--- src/rtl/layernorm_stats_ctrl.sv ---
// layernorm_stats_ctrl
// Sequences one LayerNorm statistics request: start the mean unit, capture
// its result, start the variance unit with that mean held on mean_for_var,
// capture the variance, then pulse ln_done. A per-phase watchdog turns a unit
// that never answers into an error completion (ln_error=1) rather than a hang.
//
// Optional build macro: LNCTRL_PERF_CNT_EN adds perf_cycles, the number of
// cycles from request acceptance through ln_done for the latest request.
//
// Ports
//   clk, rst            clock (rising edge), synchronous active-high reset
//   ln_start            request, sampled only while idle
//   ln_busy, ln_done    busy level, one-cycle completion pulse
//   ln_error            status of the last completed request
//   mean_start/busy/valid/result   mean unit handshake and data
//   var_start/busy/valid/result    variance unit handshake and data
//   mean_for_var        captured mean, feeds the variance unit
//   mean_out, variance_out         results of the last successful request
//   perf_cycles         (LNCTRL_PERF_CNT_EN only) request cycle count
//
// state   | meaning
// --------+-----------------------------------------------
// IDLE    | waiting for ln_start
// M_START | mean_start pulse, watchdog cleared
// M_WAIT  | waiting for mean_valid or watchdog expiry
// V_START | var_start pulse, mean_for_var already stable
// V_WAIT  | waiting for var_valid or watchdog expiry
// DONE    | ln_done pulse, back to IDLE
module layernorm_stats_ctrl #(
  parameter int DATA_WIDTH     = 24,
  parameter int TIMEOUT_CYCLES = 256,
  localparam int TO_W          = $clog2(TIMEOUT_CYCLES + 1)
) (
  input  logic                  clk,
  input  logic                  rst,
  input  logic                  ln_start,
  output logic                  ln_busy,
  output logic                  ln_done,
  output logic                  ln_error,
  output logic                  mean_start,
  input  logic                  mean_busy,
  input  logic                  mean_valid,
  input  logic [DATA_WIDTH-1:0] mean_result,
  output logic                  var_start,
  input  logic                  var_busy,
  input  logic                  var_valid,
  input  logic [DATA_WIDTH-1:0] var_result,
  output logic [DATA_WIDTH-1:0] mean_for_var,
  output logic [DATA_WIDTH-1:0] mean_out,
  output logic [DATA_WIDTH-1:0] variance_out
`ifdef LNCTRL_PERF_CNT_EN
  ,
  output logic [31:0]           perf_cycles
`endif
);

  localparam logic [2:0] S_IDLE    = 3'd0;
  localparam logic [2:0] S_M_START = 3'd1;
  localparam logic [2:0] S_M_WAIT  = 3'd2;
  localparam logic [2:0] S_V_START = 3'd3;
  localparam logic [2:0] S_V_WAIT  = 3'd4;
  localparam logic [2:0] S_DONE    = 3'd5;

  localparam logic [TO_W-1:0] WD_LAST = TO_W'(TIMEOUT_CYCLES - 1);

  logic [2:0]      state;
  logic [TO_W-1:0] watchdog;

  logic accept;
  logic wd_expired;
  logic mean_hit;
  logic var_hit;
  logic enter_done;

  // Busy flags from the units are informational only.
  logic unused_busy;
  assign unused_busy = mean_busy ^ var_busy;

  // Valid wins over an expiring watchdog on the same edge.
  always_comb begin
    accept     = (state == S_IDLE) && ln_start;
    wd_expired = (watchdog == WD_LAST);
    mean_hit   = (state == S_M_WAIT) && mean_valid;
    var_hit    = (state == S_V_WAIT) && var_valid;
    enter_done = ((state == S_M_WAIT) && !mean_valid && wd_expired) ||
                 ((state == S_V_WAIT) && (var_valid || wd_expired));
  end

  always_ff @(posedge clk) begin
    if (rst) begin
      state        <= S_IDLE;
      watchdog     <= '0;
      ln_busy      <= 1'b0;
      ln_done      <= 1'b0;
      ln_error     <= 1'b0;
      mean_start   <= 1'b0;
      var_start    <= 1'b0;
      mean_for_var <= '0;
      mean_out     <= '0;
      variance_out <= '0;
    end else begin
      mean_start <= 1'b0;
      var_start  <= 1'b0;
      ln_done    <= enter_done;
      case (state)
        S_IDLE: begin
          if (accept) begin
            state      <= S_M_START;
            ln_busy    <= 1'b1;
            ln_error   <= 1'b0;
            mean_start <= 1'b1;
          end
        end
        S_M_START: begin
          state    <= S_M_WAIT;
          watchdog <= '0;
        end
        S_M_WAIT: begin
          if (mean_hit) begin
            mean_for_var <= mean_result;
            mean_out     <= mean_result;
            state        <= S_V_START;
            var_start    <= 1'b1;
          end else if (wd_expired) begin
            ln_error <= 1'b1;
            state    <= S_DONE;
          end else begin
            watchdog <= watchdog + TO_W'(1);
          end
        end
        S_V_START: begin
          state    <= S_V_WAIT;
          watchdog <= '0;
        end
        S_V_WAIT: begin
          if (var_hit) begin
            variance_out <= var_result;
            state        <= S_DONE;
          end else if (wd_expired) begin
            ln_error <= 1'b1;
            state    <= S_DONE;
          end else begin
            watchdog <= watchdog + TO_W'(1);
          end
        end
        S_DONE: begin
          state   <= S_IDLE;
          ln_busy <= 1'b0;
        end
        default: begin
          state   <= S_IDLE;
          ln_busy <= 1'b0;
        end
      endcase
    end
  end

`ifdef LNCTRL_PERF_CNT_EN
  // run_cnt holds the number of request cycles up to and including the
  // current one, so the DONE cycle adds one more when it is published.
  localparam logic [31:0] CNT_MAX = 32'hFFFF_FFFF;

  logic [31:0] run_cnt;
  logic [31:0] run_next;

  assign run_next = (run_cnt == CNT_MAX) ? CNT_MAX : run_cnt + 32'd1;

  always_ff @(posedge clk) begin
    if (rst) begin
      run_cnt     <= '0;
      perf_cycles <= '0;
    end else begin
      if (accept) begin
        run_cnt <= 32'd2;
      end else if ((state != S_IDLE) && (state != S_DONE)) begin
        run_cnt <= run_next;
      end
      if (enter_done) begin
        perf_cycles <= run_next;
      end
    end
  end
`endif

endmodule

--- config.mk ---
export PLATFORM = ihp-sg13g2
export DESIGN_NAME = layernorm_stats_ctrl
export DESIGN_NICKNAME = d
export VERILOG_FILES = /design/src/rtl/layernorm_stats_ctrl.sv
export SDC_FILE = /design/constraint.sdc
export NUM_CORES = 1
export LEC_CHECK = 0
export ABC_AREA = 1
export BUFFER_PORTS_ARGS = -buffer_cell sg13g2_buf_4
export CAP_MARGIN = 30
export CELL_PAD_IN_SITES_DETAIL_PLACEMENT = 0
export CELL_PAD_IN_SITES_GLOBAL_PLACEMENT = 1
export CORE_MARGIN = 35
export CORE_UTILIZATION = 41
export CTS_BUF_LIST = sg13g2_buf_8
export CTS_CLUSTER_SIZE = 8
export DETAILED_ROUTE_END_ITERATION = 10
export GPL_TIMING_DRIVEN = 0
export PLACE_DENSITY_LB_ADDON = 0.1
export RECOVER_POWER = 50
export SLEW_MARGIN = 15
export SYNTH_ARGS = -nofsm -noshare
export SYNTH_HDL_FRONTEND = slang
export SYNTH_SLANG_ARGS = --single-unit
export TNS_END_PERCENT = 5
--- constraint.sdc ---
create_clock -name clk -period 2.4 [get_ports clk]
set_input_delay 0.12 -clock clk [delete_from_list [all_inputs] [get_ports clk]]
set_output_delay 0.12 -clock clk [all_outputs]
set_load 0.02 [all_outputs]
--- ihp-sg13g2_excerpts/config.mk ---
# Some lines of ihp-sg13g2/config.mk
# The design's config.mk overrides what is set with ?=.
export DONT_USE_CELLS += \
sg13g2_lgcp_1 \
sg13g2_sighold \
sg13g2_slgcp_1 \
sg13g2_dfrbp_2
export IO_PLACER_V ?= Metal2
export IO_PLACER_H ?= Metal3
export CORE_MARGIN ?= 17.5
export PLACE_DENSITY ?= 0.65
export MIN_ROUTING_LAYER    ?= Metal2
export MAX_ROUTING_LAYER    ?= Metal5
--- ihp-sg13g2_excerpts/tech.lef ---
# Some lines of ihp-sg13g2/lef/sg13g2_tech.lef
LAYER Metal2
  TYPE ROUTING ;
  DIRECTION VERTICAL ;
  PITCH 0.48 ;
  WIDTH 0.20 ;
END Metal2
LAYER Metal3
  TYPE ROUTING ;
  DIRECTION HORIZONTAL ;
  PITCH 0.42 ;
  WIDTH 0.20 ;
END Metal3
LAYER Metal4
  TYPE ROUTING ;
  DIRECTION VERTICAL ;
  PITCH 0.48 ;
  WIDTH 0.20 ;
END Metal4
LAYER Metal5
  TYPE ROUTING ;
  DIRECTION HORIZONTAL ;
  PITCH 0.42 ;
  WIDTH 0.20 ;
END Metal5
# Some lines of ihp-sg13g2/lef/sg13g2_stdcell.lef
SITE CoreSite
  CLASS CORE ;
  SIZE 0.48 BY 3.78 ;
END CoreSite
--- ihp-sg13g2_excerpts/setRC.tcl ---
# Some lines of ihp-sg13g2/setRC.tcl
# Resistance in kohm and capacitance in pF, per um of wire. Final timing uses extracted values instead.
set_layer_rc -layer Metal2 -resistance 2.53519E-03 -capacitance 1.69121E-04
set_layer_rc -layer Metal3 -resistance 1.54329E-03 -capacitance 1.82832E-04
set_layer_rc -layer Metal4 -resistance 6.31424E-04 -capacitance 1.66454E-04
set_layer_rc -layer Metal5 -resistance 6.84051E-04 -capacitance 8.57431E-05
set_wire_rc -signal -resistance 2.07259E-03 -capacitance 1.73072E-04
set_wire_rc -clock -resistance 2.48603E-03 -capacitance 1.44812E-04
--- ihp-sg13g2_excerpts/cells.lib ---
/* An excerpt, not the whole library; the values are those that the flow read. It holds, for a
   selection of cell families, the type with the most instances after synthesis of run 1. It also
   covers part of the worst setup path after layout of run 1. Some of that path's arcs have their
   delay table, with only the index points near the path's slews and loads. The other tables are
   samples, cut to their first index points. Other cells, attributes and tables are omitted. */
/* ihp-sg13g2/lib/sg13g2_stdcell_typ_1p20V_25C.lib */
library (sg13g2_stdcell_typ_1p20V_25C) {
  delay_model : table_lookup;
  capacitive_load_unit (1,pf);
  leakage_power_unit : "1pW";
  time_unit : "1ns";
  voltage_unit : "1V";
  nom_temperature : 25;
  nom_voltage : 1.2;
  operating_conditions (sg13g2_stdcell_typ_1p20V_25C) {
    process : 1;
    temperature : 25;
    voltage : 1.2;
  }
  lu_table_template (TIMING_DELAY_7x7ds1) {
    variable_1 : input_net_transition;
    variable_2 : total_output_net_capacitance;
  }
  power_lut_template (passive_POWER_7x1ds1) {
    variable_1 : input_transition_time;
  }
  cell (sg13g2_a21oi_1) {
    area : 9.072;
    cell_leakage_power : 114.477;
    pin (Y) {
      direction : "output";
      function : "!((A1*A2)+B1)";
    }
    pin (A1) {
      direction : "input";
      capacitance : 0.00301392;
    }
    pin (A2) {
      direction : "input";
      capacitance : 0.00304949;
    }
    pin (B1) {
      direction : "input";
      capacitance : 0.00287829;
    }
  }
  cell (sg13g2_buf_1) {
    area : 7.2576;
    pin (X) {
      direction : "output";
      function : "A";
      timing () {
        related_pin : "A";
        timing_sense : positive_unate;
        timing_type : combinational;
        cell_rise (TIMING_DELAY_7x7ds1) {
          index_1 ("0.0186, 0.0966, 0.174");
          index_2 ("0.0234, 0.039");
          values ( \
            "0.115315, 0.158891", \
            "0.149228, 0.192875", \
            "0.170779, 0.214343" \
          );
        }
      }
    }
    pin (A) {
      direction : "input";
      capacitance : 0.00226339;
    }
  }
  cell (sg13g2_dfrbpq_1) {
    area : 48.9888;
    cell_leakage_power : 510.516;
    pin (Q) {
      direction : "output";
      function : "IQ";
    }
    pin (CLK) {
      direction : "input";
      capacitance : 0.00276968;
      internal_power () {
        rise_power (passive_POWER_7x1ds1) {
          index_1 ("0.0186, 0.0966");
          values ( \
            "0.0110468, 0.0106605" \
          );
        }
      }
    }
    pin (D) {
      direction : "input";
      capacitance : 0.00141962;
    }
    pin (RESET_B) {
      direction : "input";
      capacitance : 0.00508666;
    }
    ff (IQ,IQN) {
      clear : "RESET_B'";
      clocked_on : "CLK";
      next_state : "D";
    }
  }
  cell (sg13g2_inv_1) {
    area : 5.4432;
    cell_leakage_power : 63.0032;
    pin (Y) {
      direction : "output";
      function : "!(A)";
    }
    pin (A) {
      direction : "input";
      capacitance : 0.00286745;
    }
  }
  cell (sg13g2_inv_2) {
    area : 7.2576;
    pin (Y) {
      direction : "output";
      function : "!(A)";
      timing () {
        related_pin : "A";
        timing_sense : negative_unate;
        timing_type : combinational;
        cell_fall (TIMING_DELAY_7x7ds1) {
          index_1 ("0.174, 0.3294, 0.6408");
          index_2 ("0.001, 0.0468, 0.078");
          values ( \
            "0.0429622, 0.15119, 0.195612", \
            "0.0539328, 0.201876, 0.259013", \
            "0.0687964, 0.27678, 0.354385" \
          );
        }
      }
    }
    pin (A) {
      direction : "input";
      capacitance : 0.00567488;
    }
  }
  cell (sg13g2_nand2_1) {
    area : 7.2576;
    pin (Y) {
      direction : "output";
      function : "!(A*B)";
      timing () {
        related_pin : "B";
        timing_sense : negative_unate;
        timing_type : combinational;
        cell_rise (TIMING_DELAY_7x7ds1) {
          index_1 ("0.0186, 0.0966, 0.174");
          index_2 ("0.001, 0.0234");
          values ( \
            "0.0264791, 0.090237", \
            "0.0522366, 0.133473", \
            "0.0659379, 0.1681" \
          );
        }
      }
    }
    pin (A) {
      direction : "input";
      capacitance : 0.00288593;
    }
    pin (B) {
      direction : "input";
      capacitance : 0.00297812;
    }
  }
  cell (sg13g2_nor3_1) {
    area : 9.072;
    pin (Y) {
      direction : "output";
      function : "!(A+B+C)";
      timing () {
        related_pin : "B";
        timing_sense : negative_unate;
        timing_type : combinational;
        cell_rise (TIMING_DELAY_7x7ds1) {
          index_1 ("0.0186, 0.0966");
          index_2 ("0.001, 0.0234");
          values ( \
            "0.0713288, 0.270165", \
            "0.0964829, 0.298894" \
          );
        }
      }
    }
    pin (A) {
      direction : "input";
      capacitance : 0.00301098;
    }
    pin (B) {
      direction : "input";
      capacitance : 0.00302226;
    }
    pin (C) {
      direction : "input";
      capacitance : 0.00289876;
    }
  }
}
Yosys cells after proc, flatten, opt, wreduce, memory -nomap -nowiden. Cells that the tools add are included. Widths: inputs -> output; s select.

Bits in registers: 65. Bits of input ports: 55. Output and inout bits: 77.

$add $sub $neg: 1. Equality and inequality tests: 8. Mux-type cells: 18. Bitwise logic cells: 3. Reduce and logical (&&, ||, !) cells: 21.

Operator list (count): $mux 9 (3); $pmux 9 s3 (1); $pmux 3 s5 (1); $mux 3 (4); $add 9x1->9 const B (1); $eq 9x8->1 const B (1); $mux 1 (7); $eq 3x2->1 const B (2); $logic_and 1x1->1 (6); $ne 2x2->1 const B (3); $reduce_and 2->1 (3); $reduce_bool 3->1 (2); $reduce_or 2->1 (3); $reduce_and 4->1 (1); $reduce_or 4->1 (1); $eq 3x1->1 const B (1); $eq 3x3->1 const B (1); $logic_not 3->1 (1); $not 1->1 (3); $pmux 1 s3 (1); $reduce_and 3->1 (1); $logic_or 1x1->1 (2); $pmux 1 s2 (1); $logic_not 1->1 (1).

Depth between registers and ports, before layout. Gate-level depths: netlist of run 1.

Word-level depth: 4. Mapped depth: 12. Gate-level depth less buffers: 11.

Worst setup path before layout of run 1. No wires, ideal clock.

Path kind: register to register. Start: register watchdog[1]. End: register watchdog[0]. Data arrival time: 0.924 ns. Required time: 2.282 ns. Slack: 1.358 ns. Stages on the path, launching flop included: 11. Buffers on the path: 1. Period minus slack after synthesis: 1.042 ns. Path through: dfrbpq_1 -> nand2_1 -> nor3_2 -> nand3_1 -> nor2_2 -> nand4_1 -> buf_4 -> nand2_2 -> inv_4 -> nor2_1 -> nor2_1.

Cells in the longest elaborated chain, start to end: 4. Elaborated cells between the ends (all ways): 5. Classes of those cells: 1 x eq/ne; 4 x mux.

Ends and longest elaborated chain: start, declared (line 67) `logic [TO_W-1:0] watchdog;`; start signal, assigned (line 128) `watchdog <= watchdog + TO_W'(1);`; start signal, assigned (line 143) `watchdog <= watchdog + TO_W'(1);`; $eq 9x8->1 * (line 82) `wd_expired = (watchdog == WD_LAST);`; $mux 9 *; $mux 9, on equally long branches; $pmux 9 s3 *.

Mark *: on every way between the ends. The rest lies on a longest branch, timed or not. The select of a mux whose other input is x is not followed. A chain may end at the register's enable or synchronous reset.

Final worst setup path of run 1.
Start: register state[0]. End: register watchdog[7].

Cells in the longest elaborated chain, start to end: 4. Elaborated cells between the ends (all ways): 12. Classes of those cells: 6 x eq/ne; 1 x mux; 5 x reduce/logical.

Ends and longest elaborated chain: start, declared (line 66) `logic [2:0] state;`; start signal, assigned (line 91) `state <= S_IDLE;`; start signal, assigned (line 108) `state <= S_M_START;`; start signal, assigned (line 115) `state <= S_M_WAIT;`; $eq 3x2->1, or another cell as far along (line 105) `case (state)`; $reduce_or 2->1 (no line), or another cell as far along; $reduce_bool 3->1 (no line) / $ne 2x2->1 (equally long branches); $reduce_and 3->1 (no line).

Several ways; a longest one is shown, not always the timed one.

The excerpt's cells in the synthesized netlist of run 1.
Cells by type: inv_1 (count 69, area of all instances 375.6 um2); dfrbpq_1 (count 65, area of all instances 3184.3 um2); a21oi_1 (count 60, area of all instances 544.3 um2); buf_1 (count 36, area of all instances 261.3 um2); nand2_1 (count 17, area of all instances 123.4 um2); nor3_1 (count 6, area of all instances 54.4 um2); inv_2 (count 2, area of all instances 14.5 um2); types not in the excerpt (15) (count 114, area of all instances 1056.0 um2); total (count 369, area of all instances 5613.8 um2).

Cell delays on the worst setup path of the routed design of run 1. With extracted wires. A load is pins plus wire; the timer also models wire resistance, so a delay can differ from the table's value at that load.

Path kind: register to register. Clock arrival at the launching flip-flop: 0.2221 ns.

Arcs: dfrbpq_1 (pins CLK->Q, edges rise->rise, input wire delay 0.0000 ns, input slew 0.0275 ns, fanout 5, load 0.0264 pF, cell delay 0.2340 ns); inv_1 (pins A->Y, edges rise->fall, input wire delay 0.0006 ns, input slew 0.1131 ns, fanout 1, load 0.0059 pF, cell delay 0.0603 ns); nor2_2 (pins B->Y, edges fall->rise, input wire delay 0.0000 ns, input slew 0.0404 ns, fanout 8, load 0.0410 pF, cell delay 0.1601 ns); inv_2 (pins A->Y, edges rise->fall, input wire delay 0.0006 ns, input slew 0.1818 ns, fanout 6, load 0.0313 pF, cell delay 0.1160 ns); nand2_1 (pins B->Y, edges fall->rise, input wire delay 0.0002 ns, input slew 0.0907 ns, fanout 2, load 0.0085 pF, cell delay 0.0769 ns); inv_1 (pins A->Y, edges rise->fall, input wire delay 0.0000 ns, input slew 0.0581 ns, fanout 1, load 0.0064 pF, cell delay 0.0457 ns); nor2_2 (pins A->Y, edges fall->rise, input wire delay 0.0000 ns, input slew 0.0322 ns, fanout 2, load 0.0183 pF, cell delay 0.0959 ns); buf_8 (pins A->X, edges rise->rise, input wire delay 0.0002 ns, input slew 0.0983 ns, fanout 3, load 0.0139 pF, cell delay 0.0993 ns); buf_1 (pins A->X, edges rise->rise, input wire delay 0.0002 ns, input slew 0.0242 ns, fanout 8, load 0.0380 pF, cell delay 0.1583 ns); inv_1 (pins A->Y, edges rise->fall, input wire delay 0.0005 ns, input slew 0.1601 ns, fanout 1, load 0.0038 pF, cell delay 0.0605 ns); nor3_1 (pins B->Y, edges fall->rise, input wire delay 0.0000 ns, input slew 0.0417 ns, fanout 1, load 0.0036 pF, cell delay 0.1022 ns); nor2b_1 (pins A->Y, edges rise->fall, input wire delay 0.0000 ns, input slew 0.0909 ns, fanout 1, load 0.0039 pF, cell delay 0.0512 ns); nor2_1 (pins B->Y, edges fall->rise, input wire delay 0.0000 ns, input slew 0.0328 ns, fanout 1, load 0.0023 pF, cell delay 0.0476 ns).

Data arrival time: 1.5325 ns. Required time: 2.5064 ns. Slack: 0.9739 ns.

==> results.md, run 1 <==
* Outcome: complete, but fails checks
* Failing checks: fanout limit
* Initial antenna violation count at 0
* Routed wl Metal4 at 128 um
* GPL Wtd Cong at 0.558
* Total Power at 3.50 mW
* Vias/cell at 4.75
* Design area at approximately 8100 sq um
* Remaining DRCs at 0
* Fill count at 748
* Critical Path Start Type: register
* Type of the worst setup path: reg2reg
* Fraction of layout cells with a size suffix above 1 at 15.5%
* WP data required at 2.51 ns
* CP Max Fanout at 8
* First-pass iteration count of the detailed router at 4
* Routed length on Metal2 at 8630 um
* Synthesis-stage register bit count at 65
* Ys Warns at 1
* Vias in the first global route at between 3000 and 4000
* CTS root buffer: buf_8
* Dpl hpwl at 13100 um
* Pin count of the biggest net entering global routing at 17
* Critical-path top delay cell: dfrbpq_1
* Final WL at between 15000 and 20000 um
* Port Buf Inserts at 129
* Clk_skew at 0.00452 ns
* Core area at between 10000 and 15000 sq um
* Vias at 2913
* Ports at 132
* Peak supply drop at ~4.5 mV
* Critical path's most frequent cell: inv_1
* RSZ-0062 raised after global routing: false
* Max incr delay on CP at 0.23 ns
* Fmax at 701 MHz
* Syn_area_per_cell at ~15 sq um
* Htree depth at 4
* Synth cell types at 22
* Syn Inst Count at ~370
* Clk Latency, worst-skew pair at between 0.2 and 0.25 ns
* Max Transition Viols Final at 0
* Die width at about 190 um
* Worst relative slew slack at a little over 90%
* Area of placed instances at 8090 sq um
* Longest Clk Path Bufs at 2
* Setup TNS at 0 ns
* Tmin final at 1.43 ns
* CP Capture Type: register
* Antenna viol nets, final at 0
* CTS tree: built
* Area grow syn2layout at 43.5%
* DR WL/cell at about 25 um
* Std-Cell Rows at 30
* DRT iter0 DRCs at 105
* Hold Vio Cnt, Final at 0
* Clk sinks at 65
* Hold Slack at 0.0553 ns
* Final #Nets at between 600 and 700
* Worst min path class: in2reg
* Measured slew at the worst slew-check pin at 0.198 ns
* Pwr Density at 435 nW/um^2
* Tcrit/Tclk final at 59.4%
* Die Span Y at 187 um
* # hold bufs at CTS at 0
* Final setup violation count at 0
* Well tap count at 0
* PostCTS Resize Cnt at 0
* Die area at 35000 sq um
* Max-cap check violation count at 0
* Post-synthesis cell area at ~5600 sq um
* Post-CTS Setup Inserts at 0
* Max-fanout violation count at 1
* Antenna Cells at 0
* Leakage power at 365 nW
* First-pass GRT wire length at 22000 um
* CTS clk-pin slew, worst paths at 0.03 ns
* Total track usage at 5.98%
* Total gr overflow at 0
* Sequential fraction of the synthesis area at 56.7%
* Initial core utilization at 42.4%
* Multi-input gate area at 1690 sq um
* Worst path cell trace: inv_1 > nor2_2 > inv_2 > nand2_1 > inv_1 > nor2_2 > buf_8 > buf_1 > inv_1 > nor3_1 > nor2b_1 > nor2_1
* Cts bufs inserted at 17
* Worst Path Arrival at 1.53 ns
* Metal3 routed WL at 6630 um
* Sequential Area at 3180 sq um
registers in the layout, indices dropped and copies added, names as in the netlist:
register / cells
mean_out: 24
variance_out: 24
watchdog: 9
state: 3
ln_busy: 1
ln_done: 1
ln_error: 1
mean_start: 1
var_start: 1
cell usage in the layout, fill, tap and decap left out:
master / n
a21oi_2: 1
nor2_2: 5
nand4_1: 2
inv_2: 2
o21ai_1: 51
tiehi: 65
nand3_1: 13
nor3_2: 3
buf_4: 59
nand2_2: 2
nor2_1: 23
a21oi_1: 60
dfrbpq_1: 65
buf_1: 126
nand2_1: 17
nor2b_1: 4
nor3_1: 6
inv_1: 84
nand2b_1: 2
buf_8: 18
buf_2: 4
inv_4: 1
final cells by class:
cell class,instances,area share (%)
inverters,72,4.98
multi-input cells,189,20.9
flip-flops and latches,65,39.5
clock inverters,15,1.01
repair buffers,148,18.6
tie cells,65,5.86
plain buffers,42,4.17
clock buffers,17,4.98
path summary, 6_finish.rpt:
check	start	end	slack, ns	cells past startpoint
max	state[0]	watchdog[7]	0.97	12
min	mean_result[12]	mean_out[12]	0.06	3
max reg2reg	state[0]	watchdog[7]	0.97	12
min reg2reg	ln_error	ln_error	0.29	2
synthesized netlist by cell type:
library cell / number / share of area, %
tiehi: 1 / 0.13
nand3_1: 13 / 2.1
dfrbpq_1: 65 / 57
buf_4: 1 / 0.26
inv_4: 1 / 0.19
inv_1: 69 / 6.7
o21ai_1: 51 / 8.2
nor3_2: 3 / 0.87
a21oi_1: 60 / 9.7
buf_2: 4 / 0.65
buf_8: 1 / 0.42
nor2_2: 5 / 0.97
a21oi_2: 1 / 0.26
nor2b_1: 4 / 0.65
nand2_1: 17 / 2.2
nor3_1: 6 / 0.97
inv_2: 2 / 0.26
nand4_1: 2 / 0.39
nor2_1: 23 / 3.0
buf_1: 36 / 4.7
nand2b_1: 2 / 0.32
nand2_2: 2 / 0.39
power breakdown:
group          switching, mW  internal [mW]  total (mW)
logic                  0.527          0.333       0.859
clock network          0.328          0.533       0.861
registers             0.0794           1.70        1.78
cells by family (layout without fill, tap and decap cells):
logic type | Yosys count | in the layout | share of synthesized area (%)
AOI/OAI and AO/OA | 112 | 112 | 18.2
buffers and inverters | 114 | 294 | 13.1
DFF | 65 | 65 | 56.7
other | 1 | 65 | 0.129
and+or+nand+nor | 77 | 77 | 11.8
routing by layer:
| metal | share of wire [%] | vias up | GRT usage [%] |
|---|---|---|---|
| Metal5 | 0 | - | 0 |
| Metal2 | 56 | 1271 | 15.2 |
| Metal1 | - | 1614 | - |
| Metal4 | 0.83 | 0 | 0.0255 |
| Metal3 | 43 | 28 | 9.29 |
worst max-delay path, delay by kind of cell (launching register included):
kind	cells	cell delay [ns]
buf+inv	6	0.55
flops	1	0.23
simple gates	6	0.54
through the flow:
stage | worst slack, ns | cells | util, %
global placement | 1.17 | 562 | 60.1
CTS | 0.939 | 613 | 64.8
floorplan | 1.36 | 433 | -
global route | 0.827 | 613 | 60.9
finish | 0.974 | 613 | 60.9
detailed placement | 0.948 | 581 | 61.2
Note: power is estimated with default switching activity, not from simulation.
==> inputs of run 2 (changes only) <==
--- a/config.mk
+++ b/config.mk
@@ -11,7 +11,7 @@
 export CELL_PAD_IN_SITES_DETAIL_PLACEMENT = 0
 export CELL_PAD_IN_SITES_GLOBAL_PLACEMENT = 1
 export CORE_MARGIN = 35
-export CORE_UTILIZATION = 41
+export CORE_UTILIZATION = 35
 export CTS_BUF_LIST = sg13g2_buf_8
 export CTS_CLUSTER_SIZE = 8
 export DETAILED_ROUTE_END_ITERATION = 10
==> constraint.sdc (replaced) <==
create_clock -name clk -period 1.17 [get_ports clk]
set_input_delay 0.0585 -clock clk [delete_from_list [all_inputs] [get_ports clk]]
set_output_delay 0.0585 -clock clk [all_outputs]
set_load 0.02 [all_outputs]
==> run 2 against run 1 <==
  * The flow finishes with violations (fanout limit, setup timing)
  * Non-clock buffer count rose by 76
  * Setup slack got worse by 1.0 ns
  * Maximum frequency rose by 15%
  * Routed wire length increased by 9.4%
  * Clock-buffer cell count is the same
  * Via count is 9.3% higher
  * Critical path type unchanged
  * Critical endpoint is now watchdog[5]
  * Largest cell class unchanged
==> results.md, run 2 (synthesized netlist as in run 1, its figures left out) <==
* Hold path cells at 3 (unchanged)
* Delay-heaviest family, CP: simple AND/OR/NAND/NOR gates
* Fraction of layout cells with a size suffix above 1 at 21.9% (+6.4 points)
* Port Buf Inserts at 129 (unchanged)
* Core area at 15300 sq um (+15%)
* Post-place setup slack at -0.329 ns (-1.28 ns)
* Pin count of the biggest net entering global routing at 17 (unchanged)
* Metal4 usage at 0% (-0.026 points)
* Max-cap check violation count at 0 (unchanged)
* Fmax at 803 MHz (+15%)
* Longest Clk Path Bufs at 2 (unchanged)
* Initial antenna violation count at 0 (unchanged)
* CP Capture Type: register
* Gr busiest metal: Metal2
* Vias/cell at 4.62 (-2.8%)
* Critical Path Sink: watchdog[5]
* CTS root buffer: buf_8
* Total track usage at 5.79% (-0.19 points)
* Die area at 38700 sq um (+11%)
* Vias in the first global route at 3427 (+13%)
* Type of the worst setup path: reg2reg
* Worst relative slew slack at 92.7% (+0.55 points)
* Max-fanout violation count at 1 (unchanged)
* Setup WS post-layout at -0.0751 ns (-1.05 ns)
* DRT iter0 DRCs at 98 (-6.7%)
* Ports at 132 (unchanged)
* Clk_skew at 0.00224 ns (-0.00227 ns)
* Total Power at 7.62 mW (+120%)
* Dpl hpwl at 13300 um (+1.2%)
* Pwr Density at 812 nW/um^2 (+87%)
* CTS tree: built
* RR Endpoint: watchdog[5]
* Metal3 Usage GRT at 8.90% (-0.39 points)
* Failing checks: fanout limit, setup timing
* Reg2reg start: watchdog[0]
* Commonest non-fill, non-tap cell in the layout: buf_1
* Peak supply drop at 21.3 mV (+370%)
* Vias at 3183 (+9.3%)
* DR WL/cell at 24.4 um (-2.6%)
* Reg-to-reg setup timing slack at -0.08 ns (-1.05 ns)
* CP Max Fanout at 8 (unchanged)
* RSZ-0062 raised after global routing: true
* Die Span Y at 197 um (+5.1%)
* Tmin final at 1.25 ns (-0.181 ns)
* Worst path depth at 11 (-1)
* Worst path cell trace: nand2_2 > nor3_2 > buf_1 > nand3_1 > nor2_2 > nand4_1 > buf_4 > buf_16 > nand2_2 > nand2_1 > a21oi_1
* Area of placed instances at 8090 sq um (unchanged)
* Worst Path Arrival at 1.34 ns (-0.19 ns)
* First-pass GRT wire length at 24900 um (+13%)
* Antenna viol nets, final at 0 (unchanged)
* Well tap count at 0 (unchanged)
* CP Launch Point: watchdog[0]
* Initial core utilization at 36.8% (-5.7 points)
* Area grow syn2layout at 67.2%
* Antenna Cells at 0 (unchanged)
* Measured slew at the worst slew-check pin at 0.184 ns (-0.0137 ns)
* Cts bufs inserted at 17 (unchanged)
* Leakage power at 432 nW (+18%)
* GPL Wtd Cong at 0.560 (+0.41%)
* Tcrit/Tclk final at 106% (+47 points)
* Final WL at 16800 um (+9.4%)
* Worst min path class: in2reg
* Max incr delay on CP at 0.20 ns (-0.03 ns)
* CTS clk-pin slew, worst paths at 0.03 ns (about the same)
* Final #Nets at 731 (+12%)
* WP data required at 1.27 ns (-1.24 ns)
* Htree depth at 4 (unchanged)
* Std-Cell Rows at 32 (+6.7%)
* Die width at 197 um (+5.1%)
* Largest registers: mean_out (24), variance_out (24), watchdog (9)
* First-pass iteration count of the detailed router at 4 (unchanged)
* WP buf/inv at 3 (-3)
* Clk sinks at 65 (unchanged)
* Setup TNS at -0.500 ns (-0.500 ns)
* Hold Vio Cnt, Final at 0 (unchanged)
* Design area at 9380 sq um (+16%)
* Final setup violation count at 9 (+9)
* Cells on worst reg2reg path at 11 (-1)
* Critical Path Start Type: register
* Outcome: complete, but fails checks
* Most frequent cells in the layout: 122 x buf_1, 80 x inv_1, 79 x buf_4, 65 x tiehi, 59 x dfrbpq_1
* Critical path's most frequent cell: nand2_2
* Critical-path top delay cell: dfrbpq_2
* Total gr overflow at 0 (unchanged)
* Max Transition Viols Final at 0 (unchanged)
* Clk Latency, worst-skew pair at 0.22 ns (about the same)
* Remaining DRCs at 0 (unchanged)
* Post-layout util at 61.5% (+0.55 points)
* GRT Metal2 Usage at 14.8% (-0.39 points)
run 2: cell count changes in the layout (fill, tap and decap cells not counted), sizes merged:
| cell | before | now |
|---|---|---|
| dlygate4sd3 | 0 | 47 |
| buf | 207 | 236 |
run 2: timing repair:
action                     4_1_cts  5_1_grt
gates resized for setup         36       19
setup endpoints to repair       60       51
pin swaps                        9       12
hold buffers                    47        0
hold endpoints to repair        47        0
setup buffers                   25        6
cloned                           0        0
run 2: worst min path at each step:
stage                    start                to  slack, ns
4_1_cts        mean_result[12]      mean_out[12]      0.001
2_1_floorplan  mean_result[18]      mean_out[18]       0.16
5_1_grt        mean_result[12]      mean_out[12]       0.01
6_report       mean_result[12]      mean_out[12]      0.008
3_3_place_gp    mean_result[5]       mean_out[5]       0.22
3_5_place_dp    var_result[20]  variance_out[20]       0.23
run 2: where the power goes:
group          total, mW  internal, mW  switching [mW]
Sequential          3.68          3.51           0.172
Clock               1.76          1.09           0.666
Combinational       2.18         0.999            1.18
run 2: layout make-up:
class | count | area, sq um
plain buffers | 42 | 356
clock buffers | 17 | 401
clock inverters | 15 | 81.6
fillers | 846 | 5890
inverters | 72 | 408
multi-input cells | 189 | 1740
flip-flops and latches | 65 | 3200
tie cells | 65 | 472
repair buffers | 224 | 2730
run 2: routing by layer:
metal   wire length (um)  share of wire, %
Metal2              9670                57
Metal3              7040                42
Metal4               130              0.77
Metal5                 0                 0
run 2: per-stage QoR:
step / hold slack, ns / instances
floorplan: 0.158 / 433
CTS: 0.00103 / 685
global route: 0.0143 / 689
global placement: 0.223 / 562
finish: 0.00822 / 689
detailed placement: 0.227 / 581
run 2: tightest hold or removal path, cell delays in order:
cell and delay, ns:
buf_4 0.06, inv_1 0.03, a21oi_1 0.05
